--- src/rtl/mdu_divider_if.sv ---
// Handshake bundle between the EX-stage control logic and the sequential divider.
// Requests flow master -> slave; status and results flow back.
interface mdu_divider_if;
    logic        start;
    logic        is_signed;
    logic [31:0] dividend;
    logic [31:0] divisor;
    logic        flush;
    logic        busy;
    logic        done;
    logic [31:0] hi_out;
    logic [31:0] lo_out;
    logic        div_by_zero;

    modport master (
        output start,
        output is_signed,
        output dividend,
        output divisor,
        output flush,
        input  busy,
        input  done,
        input  hi_out,
        input  lo_out,
        input  div_by_zero
    );

    modport slave (
        input  start,
        input  is_signed,
        input  dividend,
        input  divisor,
        input  flush,
        output busy,
        output done,
        output hi_out,
        output lo_out,
        output div_by_zero
    );
endinterface

--- src/rtl/mdu_divider.sv ---
// Radix-2 restoring divider for DIV/DIVU: quotient to LO, remainder to HI.
// 32 iteration cycles plus one sign-fixup cycle per operation.
module mdu_divider (
    input  logic          clk,
    input  logic          rst_n,
    mdu_divider_if.slave  bus
);

    typedef enum logic [1:0] {
        S_IDLE,
        S_CALC,
        S_FIXUP
    } state_t;

    state_t      state_q, state_d;
    logic [32:0] rem_q, rem_d;
    logic [31:0] quo_q, quo_d;
    logic [31:0] dvs_q, dvs_d;
    logic [5:0]  cnt_q, cnt_d;
    logic        q_neg_q, q_neg_d;
    logic        r_neg_q, r_neg_d;
    logic [31:0] hi_q, hi_d;
    logic [31:0] lo_q, lo_d;
    logic        done_q, done_d;
    logic        dbz_q, dbz_d;

    logic [31:0] a_mag;
    logic [31:0] b_mag;
    logic        a_neg;
    logic        b_neg;
    logic [33:0] diff;

    assign a_neg = bus.is_signed & bus.dividend[31];
    assign b_neg = bus.is_signed & bus.divisor[31];
    assign a_mag = a_neg ? (~bus.dividend + 32'd1) : bus.dividend;
    assign b_mag = b_neg ? (~bus.divisor + 32'd1) : bus.divisor;

    // rem stays below the divisor, so bit 33 of the trial acts as the sign
    assign diff = {rem_q, quo_q[31]} - {2'b00, dvs_q};

    always_comb begin
        state_d = state_q;
        rem_d   = rem_q;
        quo_d   = quo_q;
        dvs_d   = dvs_q;
        cnt_d   = cnt_q;
        q_neg_d = q_neg_q;
        r_neg_d = r_neg_q;
        hi_d    = hi_q;
        lo_d    = lo_q;
        done_d  = 1'b0;
        dbz_d   = dbz_q;

        unique case (state_q)
            S_IDLE: begin
                if (bus.start && !bus.flush) begin
                    quo_d   = a_mag;
                    dvs_d   = b_mag;
                    q_neg_d = a_neg ^ b_neg;
                    r_neg_d = a_neg;
                    rem_d   = 33'd0;
                    cnt_d   = 6'd0;
                    state_d = S_CALC;
                end
            end

            S_CALC: begin
                if (bus.flush) begin
                    state_d = S_IDLE;
                end else begin
                    if (!diff[33]) begin
                        rem_d = diff[32:0];
                        quo_d = {quo_q[30:0], 1'b1};
                    end else begin
                        rem_d = {rem_q[31:0], quo_q[31]};
                        quo_d = {quo_q[30:0], 1'b0};
                    end
                    cnt_d = cnt_q + 6'd1;
                    if (cnt_q == 6'd31) begin
                        state_d = S_FIXUP;
                    end
                end
            end

            S_FIXUP: begin
                state_d = S_IDLE;
                if (!bus.flush) begin
                    lo_d   = q_neg_q ? (~quo_q + 32'd1) : quo_q;
                    hi_d   = r_neg_q ? (~rem_q[31:0] + 32'd1) : rem_q[31:0];
                    done_d = 1'b1;
                    dbz_d  = (dvs_q == 32'd0);
                end
            end

            default: begin
                state_d = S_IDLE;
            end
        endcase
    end

    always_ff @(posedge clk) begin
        if (!rst_n) begin
            state_q <= S_IDLE;
            rem_q   <= 33'd0;
            quo_q   <= 32'd0;
            dvs_q   <= 32'd0;
            cnt_q   <= 6'd0;
            q_neg_q <= 1'b0;
            r_neg_q <= 1'b0;
            hi_q    <= 32'd0;
            lo_q    <= 32'd0;
            done_q  <= 1'b0;
            dbz_q   <= 1'b0;
        end else begin
            state_q <= state_d;
            rem_q   <= rem_d;
            quo_q   <= quo_d;
            dvs_q   <= dvs_d;
            cnt_q   <= cnt_d;
            q_neg_q <= q_neg_d;
            r_neg_q <= r_neg_d;
            hi_q    <= hi_d;
            lo_q    <= lo_d;
            done_q  <= done_d;
            dbz_q   <= dbz_d;
        end
    end

    assign bus.busy        = (state_q != S_IDLE);
    assign bus.done        = done_q;
    assign bus.hi_out      = hi_q;
    assign bus.lo_out      = lo_q;
    assign bus.div_by_zero = dbz_q;

endmodule

--- src/flat_wrapper.sv ---
// flat-port wrapper written by rule: the top's interface ports become plain ports
module mdu_divider_flat 
  (clk, rst_n, bus_start, bus_is_signed, bus_dividend, bus_divisor, bus_flush, bus_busy, bus_done, bus_hi_out, bus_lo_out, bus_div_by_zero);
  mdu_divider_if bus_i ();
  input  logic clk;
  input  logic rst_n;
  input wire logic [$bits(bus_i.start)-1:0] bus_start;
  input wire logic [$bits(bus_i.is_signed)-1:0] bus_is_signed;
  input wire logic [$bits(bus_i.dividend)-1:0] bus_dividend;
  input wire logic [$bits(bus_i.divisor)-1:0] bus_divisor;
  input wire logic [$bits(bus_i.flush)-1:0] bus_flush;
  output wire logic [$bits(bus_i.busy)-1:0] bus_busy;
  output wire logic [$bits(bus_i.done)-1:0] bus_done;
  output wire logic [$bits(bus_i.hi_out)-1:0] bus_hi_out;
  output wire logic [$bits(bus_i.lo_out)-1:0] bus_lo_out;
  output wire logic [$bits(bus_i.div_by_zero)-1:0] bus_div_by_zero;
  assign bus_i.start = bus_start;
  assign bus_i.is_signed = bus_is_signed;
  assign bus_i.dividend = bus_dividend;
  assign bus_i.divisor = bus_divisor;
  assign bus_i.flush = bus_flush;
  assign bus_busy = bus_i.busy;
  assign bus_done = bus_i.done;
  assign bus_hi_out = bus_i.hi_out;
  assign bus_lo_out = bus_i.lo_out;
  assign bus_div_by_zero = bus_i.div_by_zero;
  mdu_divider u_core (.clk(clk), .rst_n(rst_n), .bus(bus_i));
endmodule
--- config.mk ---
export PLATFORM = ihp-sg13g2
export DESIGN_NAME = mdu_divider_flat
export DESIGN_NICKNAME = d
export VERILOG_FILES = /design/src/rtl/mdu_divider_if.sv /design/src/rtl/mdu_divider.sv /design/src/flat_wrapper.sv
export SDC_FILE = /design/constraint.sdc
export NUM_CORES = 1
export LEC_CHECK = 0
export BUFFER_PORTS_ARGS = -buffer_cell sg13g2_buf_4
export CORE_MARGIN = 22
export CORE_UTILIZATION = 40
export DETAILED_ROUTE_END_ITERATION = 6
export HOLD_SLACK_MARGIN = 0.03
export PLACE_DENSITY = 0.68
export SLEW_MARGIN = 30
export SYNTH_ARGS = -nofsm -noshare
export SYNTH_HDL_FRONTEND = slang
export SYNTH_SLANG_ARGS = --single-unit
--- constraint.sdc ---
create_clock -name clk -period 2.85 [get_ports clk]
set_clock_uncertainty 0.1 [all_clocks]
set_input_delay 0.1425 -clock clk [delete_from_list [all_inputs] [get_ports clk]]
set_output_delay 0.1425 -clock clk [all_outputs]
set_load 0.03 [all_outputs]
==> results.yml, run 1 <==
critical_path:
  timing.rr.start: "u_core.rem_q[5]"
  max_stage_delay_ns: 0.41
  cp-start-kind: "input pin"
  cp-end-kind: "flip-flop"
  critPathCapture: "u_core.quo_q[31]"
  setup.worst_path.start: "bus_dividend[0]"
  arrival_ns: 2.96
  r2r_end: "u_core.rem_q[17]"
  reg2reg_setup_slack_ns: 0.20
  ff2ff_path_depth: 13
  crit_chain: "dlygate4sd3_1 > buf_4 > or4_1 > nor3_2 > nand3b_1 > buf_4 > nor4_2 > nand3b_1 > or2_1 > or4_1 > nor4_1 > nor2b_2 > nor4_1 > nor3_1 > dlygate4sd3_1"
  critPathKind: "in2reg"
  path_max_fanout: 5
  slowest_stage: "dlygate4sd3_1"
  required_ns: 3.01
clocking:
  cts.sinks: 173
  clk_latency_ns: 0.39
  cts_tree: "built"
  clk_pin_slew_ns: 0.03
  cts_buffer_depth: 3
  cts_inserted_buffers: 49
  cts-root-buf: "buf_8"
  ctsHtreeMaxLevel: 5
global_route:
  grtUsagemetal2_pct: 20.9
  grtUsagemetal4_pct: 0.361
  grt_usage_pct: 8.68
  metal3_usage_pct: 14.2
  grt_pass1_wl_um: 83200
  antenna_found_initial: 0
  grt_pass1_vias: 12525
  grt_max_degree: 17
  overflow: 0
  grt.busiest_layer: "Metal2"
layout:
  nNetsFinal: 2146
  area_growth_syn_to_layout_pct: 22.7
  finalInstanceArea_um2: 28300
  antennaDiodeCount: 0
  drive_gt1_share_pct: 9.77
power_and_ir_drop:
  swShare_pct: 19.6
  comb_power_share_pct: 10.8
  p_per_area_nw_per_um2: 236
  ir_drop_v: 0.00407
  power_frac_seq_pct: 51.3
  power_mw: 6.69
  leakage_nw: 1960
  intPower_mw: 5.38
  switchingPower_mw: 1.32
  clockPowerShare_pct: 37.9
detailed_routing:
  ant_nets: 0
  wirelength_um: 53500
  wl_per_cell_um: 25.6
  drt-initial-drc-count: 643
  dr_wl_metal3_um: 23900
  first_pass_iters: 5
  viasPerCell: 5.92
  wl_metal2_um: 27300
  drc: 0
  wl_metal4_um: 2180
  vias: 12371
floorplanning:
  initial_core_util_pct: 40.4
  io_pins: 136
  num_rows: 63
  die_x_um: 284
  coreArea_um2: 57200
  die-area_um2: 80900
  n_tap_cell: 0
  die_y_um: 284
status:
  violations: "max-fanout violations"
  status: "complete, but fails checks"
worst_hold_path:
  hp-start: "bus_dividend[24]"
  hold_class: "in2reg"
timing:
  whs_ns: 0.0664
  hold_viol_final: 0
  worst_pin_slew_ns: 0.555
  timing.final.crit_period_ns: 2.80
  slew_headroom_pct: 77.8
  clock.fmax_mhz: 357
  maxSlewViolCount: 0
  setup_viol: 0
  finalCritPeriodShare_pct: 98.3
  fanout_violations: 1
  timing.final.ws_setup_ns: 0.0472
job:
  maxCapViolCount: 0
placed_design:
  place_area_um2: 25500
  place_ws_ns: 0.228
  io_buffers: 135
  gp_congestion: 0.553
  dpl.hpwl_um: 42100
logic_synthesis:
  yosysWarnings: 1
  synth_cells: 1737
  ys_ff_latch: 173
  ys_types: 33
  yosysSeqAreaShare_pct: 36.7
  synth_area_um2: 23100
  syn_avg_cell_area_um2: 13.3
  synthFlopType: "dfrbpq_1"
## state kept, by name, indices dropped and copies added (netlist names)
name / count
u_core.q_neg_q: 1
u_core.bus.div_by_zero: 1
u_core.cnt_q: 6
u_core.rem_q: 33
u_core.r_neg_q: 1
u_core.state_q: 2
u_core.bus.lo_out: 32
u_core.bus.hi_out: 32
u_core.dvs_q: 32
u_core.bus.done: 1
u_core.quo_q: 32
## per-stage QoR
stage          util, %  TNS [ns]  std cells
3_3_place_gp      44.7         0       1949
4_1_cts           49.5         0       2085
6_report          49.6         0       2088
5_1_grt           49.6   -0.0304       2088
2_1_floorplan        -         0       1909
3_5_place_dp      44.7         0       1949
## worst max-delay path: cells and delay by family
family                 cells  cell delay, ns
AND/OR/NAND/NOR           11            1.84
buffers and inverters      4            0.97
## area by class of cell
| class | count | area [µm²] |
|---|---|---|
| Fill cell | 3363 | 28800 |
| Multi-Input combinational cell | 1275 | 12500 |
| Sequential cell | 173 | 8480 |
| Timing Repair Buffer | 347 | 4200 |
| Clock buffer | 49 | 1500 |
| Tie cell | 173 | 1260 |
| Inverter | 58 | 316 |
| Clock inverter | 13 | 70.8 |
## what timing repair did
action | 4_1_cts | 5_1_grt
endpoints found under the setup margin | 0 | 5
setup buffers | 0 | 3
gates resized for setup | 0 | 1
hold buffers | 74 | 0
hold endpoints to repair | 66 | 0
## layout by cell type, fill, tap and decap left out, types with 16 or more instances in the layout
cell	count
nor2_1	286
dfrbpq_1	173
tiehi	173
buf_4	137
xnor2_1	136
nand2_1	133
buf_1	129
o21ai_1	124
a21oi_1	112
nor3_1	106
dlygate4sd3_1	74
inv_1	71
nor2b_1	47
nand2b_1	42
a221oi_1	42
xor2_1	39
buf_8	33
nand3_1	30
nor4_1	27
nand4_1	22
and2_1	21
a21o_1	17
buf_16	16
## per-layer routing
| layer | up-vias | share of wire (%) |
|---|---|---|
| Metal2 | 5633 | 51 |
| Metal3 | 345 | 45 |
| Metal1 | 6383 | - |
| Metal5 | - | 0.17 |
| Metal4 | 10 | 4.1 |
## power groups by stage
stage | clock [mW] | combinational, mW | sequential (mW)
floorplan | 0 | 0.522 | 3.40
global placement | 0 | 0.627 | 3.46
detailed placement | 0 | 0.635 | 3.46
global route | 2.68 | 0.798 | 3.44
finish | 2.54 | 0.726 | 3.43
CTS | 2.57 | 0.708 | 3.43
## Yosys cell counts (17+ instances only)
library cell	number	area (µm²)
a21oi_1	112	1020
xnor2_1	136	1970
buf_2	25	227
xor2_1	39	566
nor2b_1	48	435
and2_1	21	191
nor3_1	106	962
nor2_1	286	2080
nand2b_1	42	381
buf_1	197	1430
o21ai_1	124	1120
nand2_1	133	965
a221oi_1	42	610
inv_1	58	316
a21o_1	17	216
nand3_1	30	272
dfrbpq_1	173	8480
nand4_1	22	240
nor4_1	27	294
## cells by family after synthesis
logic type	Yosys count	synth area share [%]
flops	173	36.7
other cells	1	0.0314
mux	5	0.393
compound gates	306	13.4
buf+inv	288	9.08
simple gates	789	29.5
xor+xnor	175	11.0
## how the worst min path moves through the flow
stage | slack [ns] | endpoint | cells after the start
after CTS | 0.04 | u_core.quo_q[25] | 5
after floorplan | 0.18 | u_core.cnt_q[5] | 2
final | 0.07 | u_core.quo_q[25] | 5
after global placement | 0.18 | u_core.rem_q[27] | 2
after detailed placement | 0.19 | u_core.rem_q[27] | 2
after global routing | 0.07 | u_core.quo_q[25] | 5
No activity file was read; power rests on OpenSTA's default activity.
==> run 2: changes to the inputs <==
--- a/config.mk
+++ b/config.mk
@@ -9,6 +9,7 @@
 export CORE_MARGIN = 22
 export CORE_UTILIZATION = 40
 export DETAILED_ROUTE_END_ITERATION = 6
+export GPL_TIMING_DRIVEN = 0
 export HOLD_SLACK_MARGIN = 0.03
 export PLACE_DENSITY = 0.68
 export SLEW_MARGIN = 30
==> run 2 against run 1 <==
The run still ends with max-fanout violations unresolved. Utilization is 2.3 points higher. Clock power about the same. Global-route usage increased by 1.4 points. Non-clock buffer count is 174 higher. Highest routed layer unchanged.
==> results.yml, run 2 (synthesized netlist as in run 1, its figures left out) <==
detailed_routing:
  drc: 0
  drt-initial-drc-count: 860
  first_pass_iters: 5
  viasPerCell: 5.93
  vias: 13424
  wirelength_um: 62700
  ant_nets: 0
  wl_per_cell_um: 27.7
floorplanning:
  coreArea_um2: 57200
  n_tap_cell: 0
  die_x_um: 284
  io_pins: 136
  initial_core_util_pct: 40.4
  die-area_um2: 80900
  num_rows: 63
  die_y_um: 284
global_route:
  overflow: 0
  grt_usage_pct: 10.1
  grt_pass1_wl_um: 93900
  grt_max_degree: 17
  grt_pass1_vias: 13069
  antenna_found_initial: 0
placed_design:
  gp_congestion: 0.543
  place_area_um2: 26800
  io_buffers: 121
  dpl.hpwl_um: 49400
critical_path:
  arrival_ns: 2.90
  cp-start-kind: "flip-flop"
  timing.rr.start: "u_core.rem_q[12]"
  critPathMostFrequentCell: "buf_2"
  cp_num_buf_inv: 6
  ff2ff_path_depth: 18
  required_ns: 2.98
  setup.worst_path.start: "u_core.rem_q[12]"
  r2r_end: "u_core.rem_q[13]"
  critical_path_depth: 18
  crit_chain: "buf_1 > buf_2 > xnor2_1 > and4_1 > nand4_1 > nor2_1 > a21oi_2 > a21o_1 > a221oi_1 > buf_2 > a21o_1 > nand3_1 > buf_2 > buf_2 > buf_2 > a21oi_1 > xnor2_1 > o21ai_1"
  max_stage_delay_ns: 0.20
  path_delay_family: "buffers and inverters"
  critPathCapture: "u_core.rem_q[13]"
  path_max_fanout: 8
  cp-end-kind: "flip-flop"
  critPathKind: "reg2reg"
  reg2reg_setup_slack_ns: 0.08
  slowest_stage: "and4_1"
clocking:
  cts_buffer_depth: 3
  cts_inserted_buffers: 49
  clk_latency_ns: 0.38
  cts.sinks: 173
  ctsHtreeMaxLevel: 5
  cts_tree: "built"
  clk_pin_slew_ns: 0.03
  cts-root-buf: "buf_8"
worst_hold_path:
  hold_depth: 5
  hold_class: "in2reg"
timing:
  hold_viol_final: 0
  finalCritPeriodShare_pct: 97.0
  maxSlewViolCount: 0
  slew_headroom_pct: 86.1
  worst_pin_slew_ns: 0.350
  setup_viol: 0
  clock.fmax_mhz: 362
  fanout_violations: 1
  timing.final.crit_period_ns: 2.77
layout:
  area_growth_syn_to_layout_pct: 28.3
  antennaDiodeCount: 0
  multi_input_area_um2: 12600
  finalInstanceArea_um2: 29600
  final_common_cell: "nor2_1"
  top_register: "u_core.rem_q"
  seq_area_um2: 8480
  nNetsFinal: 2320
  fillCellCount: 3355
  drive_gt1_share_pct: 10.5
  largest_reg_flops: 33
  final_cell_mix: "286 x nor2_1, 282 x buf_1, 173 x dfrbpq_1, 173 x tiehi, 136 x xnor2_1"
status:
  violations: "max-fanout violations"
  status: "complete, but fails checks"
power_and_ir_drop:
  ir_drop_v: 0.00666
  power_mw: 6.81
  leakage_nw: 1880
  p_per_area_nw_per_um2: 230
job:
  maxCapViolCount: 0
[run 2: worst min-delay path, stage by stage]
cell	delay [ns]
buf_4	0.06
xor2_1	0.12
a221oi_1	0.11
a21oi_1	0.05
nor2_1	0.03
[run 2: how the worst min path moves through the flow]
stage                              start                    to  slack [ns]
finish                   bus_dividend[5]       u_core.quo_q[5]        0.08
global route             bus_dividend[2]       u_core.quo_q[2]        0.06
CTS                     bus_dividend[23]      u_core.quo_q[23]        0.03
detailed placement  u_core.bus.hi_out[8]  u_core.bus.hi_out[8]        0.20
global placement         u_core.cnt_q[5]       u_core.cnt_q[5]        0.19
floorplan                u_core.cnt_q[5]       u_core.cnt_q[5]        0.18
[run 2: cell type report]
class / count / share of cell area (%)
tie cells: 173 / 4.24
clock buffers: 49 / 5.07
inverters: 58 / 1.07
multi-input cells: 1275 / 42.4
clock inverters: 13 / 0.239
plain buffers: 227 / 5.96
repair buffers: 294 / 12.4
flip-flops and latches: 173 / 28.6
[run 2: repair_timing]
| action | in CTS | in global routing |
|---|---|---|
| endpoints found under the setup margin | 25 | 35 |
| setup buffers | 0 | 13 |
| hold buffers | 66 | 1 |
| pin swaps | 0 | 11 |
| endpoints found under the hold margin | 65 | 1 |
| resized for setup | 11 | 19 |
[run 2: stage by stage]
stage | TNS [ns] | setup WS [ns] | cells | util [%] | hold slack (ns)
2_1_floorplan | 0 | 0.488 | 1909 | - | 0.178
3_3_place_gp | 0 | 0.0830 | 2030 | 45.7 | 0.189
3_5_place_dp | -2.34 | -0.150 | 2124 | 46.9 | 0.203
4_1_cts | 0 | 0.00937 | 2252 | 51.6 | 0.0326
5_1_grt | -0.115 | -0.0246 | 2262 | 51.9 | 0.0584
6_report | 0 | 0.0845 | 2262 | 51.9 | 0.0800
[run 2: per-layer routing]
layer | global-route usage [%] | vias up | routed length (µm)
Metal1 | - | 6743 | -
Metal2 | 24.4 | 6176 | 31200
Metal3 | 16.1 | 487 | 27700
Metal4 | 0.637 | 18 | 3670
Metal5 | 0 | - | 113
[run 2: where the power goes]
| group | switching (mW) | internal (mW) |
|---|---|---|
| logic | 0.500 | 0.361 |
| registers | 0.0152 | 3.37 |
| clock network | 0.883 | 1.68 |
==> run 3: changes to the inputs <==
--- a/config.mk
+++ b/config.mk
@@ -11,7 +11,6 @@
 export DETAILED_ROUTE_END_ITERATION = 6
 export GPL_TIMING_DRIVEN = 0
 export HOLD_SLACK_MARGIN = 0.03
-export PLACE_DENSITY = 0.68
 export SLEW_MARGIN = 30
 export SYNTH_ARGS = -nofsm -noshare
 export SYNTH_HDL_FRONTEND = slang
==> constraint.sdc (replaced) <==
create_clock -name clk -period 2.9 [get_ports clk]
set_clock_uncertainty 0.1 [all_clocks]
set_input_delay 0.145 -clock clk [delete_from_list [all_inputs] [get_ports clk]]
set_output_delay 0.145 -clock clk [all_outputs]
set_load 0.03 [all_outputs]
==> run 3 against run 2 <==
The flow still finishes with violations (max-fanout violations). Die area unchanged. Critical path depth unchanged. Largest cell class unchanged. Utilization increased by 0.098 points. Clock-buffer cell count unchanged. Critical endpoint is now u_core.dvs_q[31].
==> results.yml, run 3 (synthesized netlist as in run 1, its figures left out) <==
status:
  status: "complete, but fails checks"
  violations: "max-fanout violations"
timing:
  setup_viol: 0
  timing.final.crit_period_ns: 2.79
  slew_headroom_pct: 85.3
  finalCritPeriodShare_pct: 96.3
  timing.final.ws_setup_ns: 0.106
  maxSlewViolCount: 0
  worst_pin_slew_ns: 0.370
  fanout_violations: 1
  fin_setup_tns_ns: 0
  hold_viol_final: 0
  clock.fmax_mhz: 358
  whs_ns: 0.0694
layout:
  finalInstanceArea_um2: 29700
  final_cell_mix: "292 x buf_1, 286 x nor2_1, 173 x tiehi"
  top_register: "u_core.rem_q"
  fin_util_pct: 52.0
  nNetsFinal: 2329
  antennaDiodeCount: 0
  area_growth_syn_to_layout_pct: 28.5
  final_common_cell: "buf_1"
  drive_gt1_share_pct: 10.6
  largest_reg_flops: 33
floorplanning:
  n_tap_cell: 0
  io_pins: 136
  num_rows: 63
  coreArea_um2: 57200
  die-area_um2: 80900
  initial_core_util_pct: 40.4
  die_y_um: 284
  die_x_um: 284
critical_path:
  cp-end-kind: "flip-flop"
  r2r_end: "u_core.rem_q[30]"
  required_ns: 3.04
  ff2ff_path_depth: 16
  arrival_ns: 2.94
  cp-start-kind: "input pin"
  path_max_fanout: 6
  setup.worst_path.start: "bus_divisor[1]"
  reg2reg_setup_slack_ns: 0.19
  timing.rr.start: "u_core.rem_q[8]"
  critPathKind: "in2reg"
  critPathCapture: "u_core.dvs_q[31]"
detailed_routing:
  viasPerCell: 5.90
  first_pass_iters: 5
  wl_per_cell_um: 27.8
  wl_metal2_um: 31200
  vias: 13409
  wirelength_um: 63000
  ant_nets: 0
  wl_metal4_um: 3650
  drt-initial-drc-count: 900
  dr_wl_metal3_um: 28100
  drc: 0
global_route:
  overflow: 0
  grt_pass1_wl_um: 94400
  grt_usage_pct: 10.2
  antenna_found_initial: 0
  grt_max_degree: 17
  grt_pass1_vias: 13110
clocking:
  clk_pin_slew_ns: 0.03
  ctsHtreeMaxLevel: 5
  cts_inserted_buffers: 49
  cts_tree: "built"
  cts_buffer_depth: 3
  clk_latency_ns: 0.38
  cts.sinks: 173
  cts-root-buf: "buf_8"
power_and_ir_drop:
  p_per_area_nw_per_um2: 224
  ir_drop_v: 0.00436
  leakage_nw: 1890
placed_design:
  place_ws_ns: -0.168
  gp_congestion: 0.536
  dpl.hpwl_um: 50200
  io_buffers: 121
  place_area_um2: 26800
worst_hold_path:
  hold_class: "in2reg"
  hp-start: "bus_dividend[2]"
job:
  maxCapViolCount: 0
## run 3: changes by cell type in the layout (fill, tap and decap cells not counted)
cell	delta
buf_2	-2
dfrbpq_2	+3
buf_1	+10
nor2b_1	+1
buf_4	+3
nor2b_2	-1
dfrbpq_1	-3
nor4_1	+1
dlygate4sd3_1	-2
nor4_2	-1
## run 3: what timing repair did
action                     in CTS  in global routing
hold buffers                   65                  0
setup buffers                   1                 25
gates resized for setup         8                 26
setup endpoints to repair      25                 37
pin swaps                       1                 20
hold endpoints to repair       61                  0
## run 3: how the worst min path moves through the flow
stage                                 end  slack, ns  cells after the start
floorplan                 u_core.cnt_q[5]       0.18                      2
global placement          u_core.cnt_q[5]       0.19                      2
detailed placement  u_core.bus.lo_out[14]       0.20                      2
CTS                      u_core.quo_q[27]       0.03                      5
global route             u_core.quo_q[24]       0.03                      4
finish                    u_core.quo_q[2]       0.07                      5
## run 3: layout make-up
cell class | count | area, µm²
clock buffer | 49 | 1500
sequential | 173 | 8480
tie | 173 | 1260
multi-input combinational | 1275 | 12600
clock inverter | 13 | 70.8
buffer | 225 | 1750
fill | 3327 | 27500
timing repair buffer | 305 | 3760
inverter | 58 | 316
## run 3: power by group
part	internal, mW	switching [mW]	total, mW
Sequential	3.31	0.0188	3.33
Clock	1.65	0.843	2.50
Combinational	0.352	0.486	0.839
## run 3: worst max-delay path, stage by stage
cell	delay (ns)
dlygate4sd3_1	0.37
buf_4	0.09
nor4_2	0.20
and4_1	0.20
buf_4	0.11
nand4_1	0.18
nor4_2	0.21
and4_1	0.19
buf_2	0.10
nand3_1	0.11
buf_4	0.12
or4_1	0.22
buf_4	0.10
nor4_2	0.19
and2_1	0.14
a22oi_1	0.07
mux2_1	0.14
nor2_2	0.05
## run 3: per-stage QoR
step | total power [mW] | cells
after floorplan | 3.86 | 1909
after global placement | 4.07 | 2030
after detailed placement | 4.10 | 2124
after CTS | 6.66 | 2252
after global routing | 6.87 | 2271
final | 6.66 | 2271
## run 3: metal layers
| metal | GRT usage [%] | part of all wire [%] | vias to the layer above |
|---|---|---|---|
| Metal2 | 24.7 | 50 | 6124 |
| Metal1 | - | - | 6759 |
| Metal5 | 0 | 0.11 | - |
| Metal3 | 16.4 | 45 | 519 |
| Metal4 | 0.451 | 5.8 | 7 |
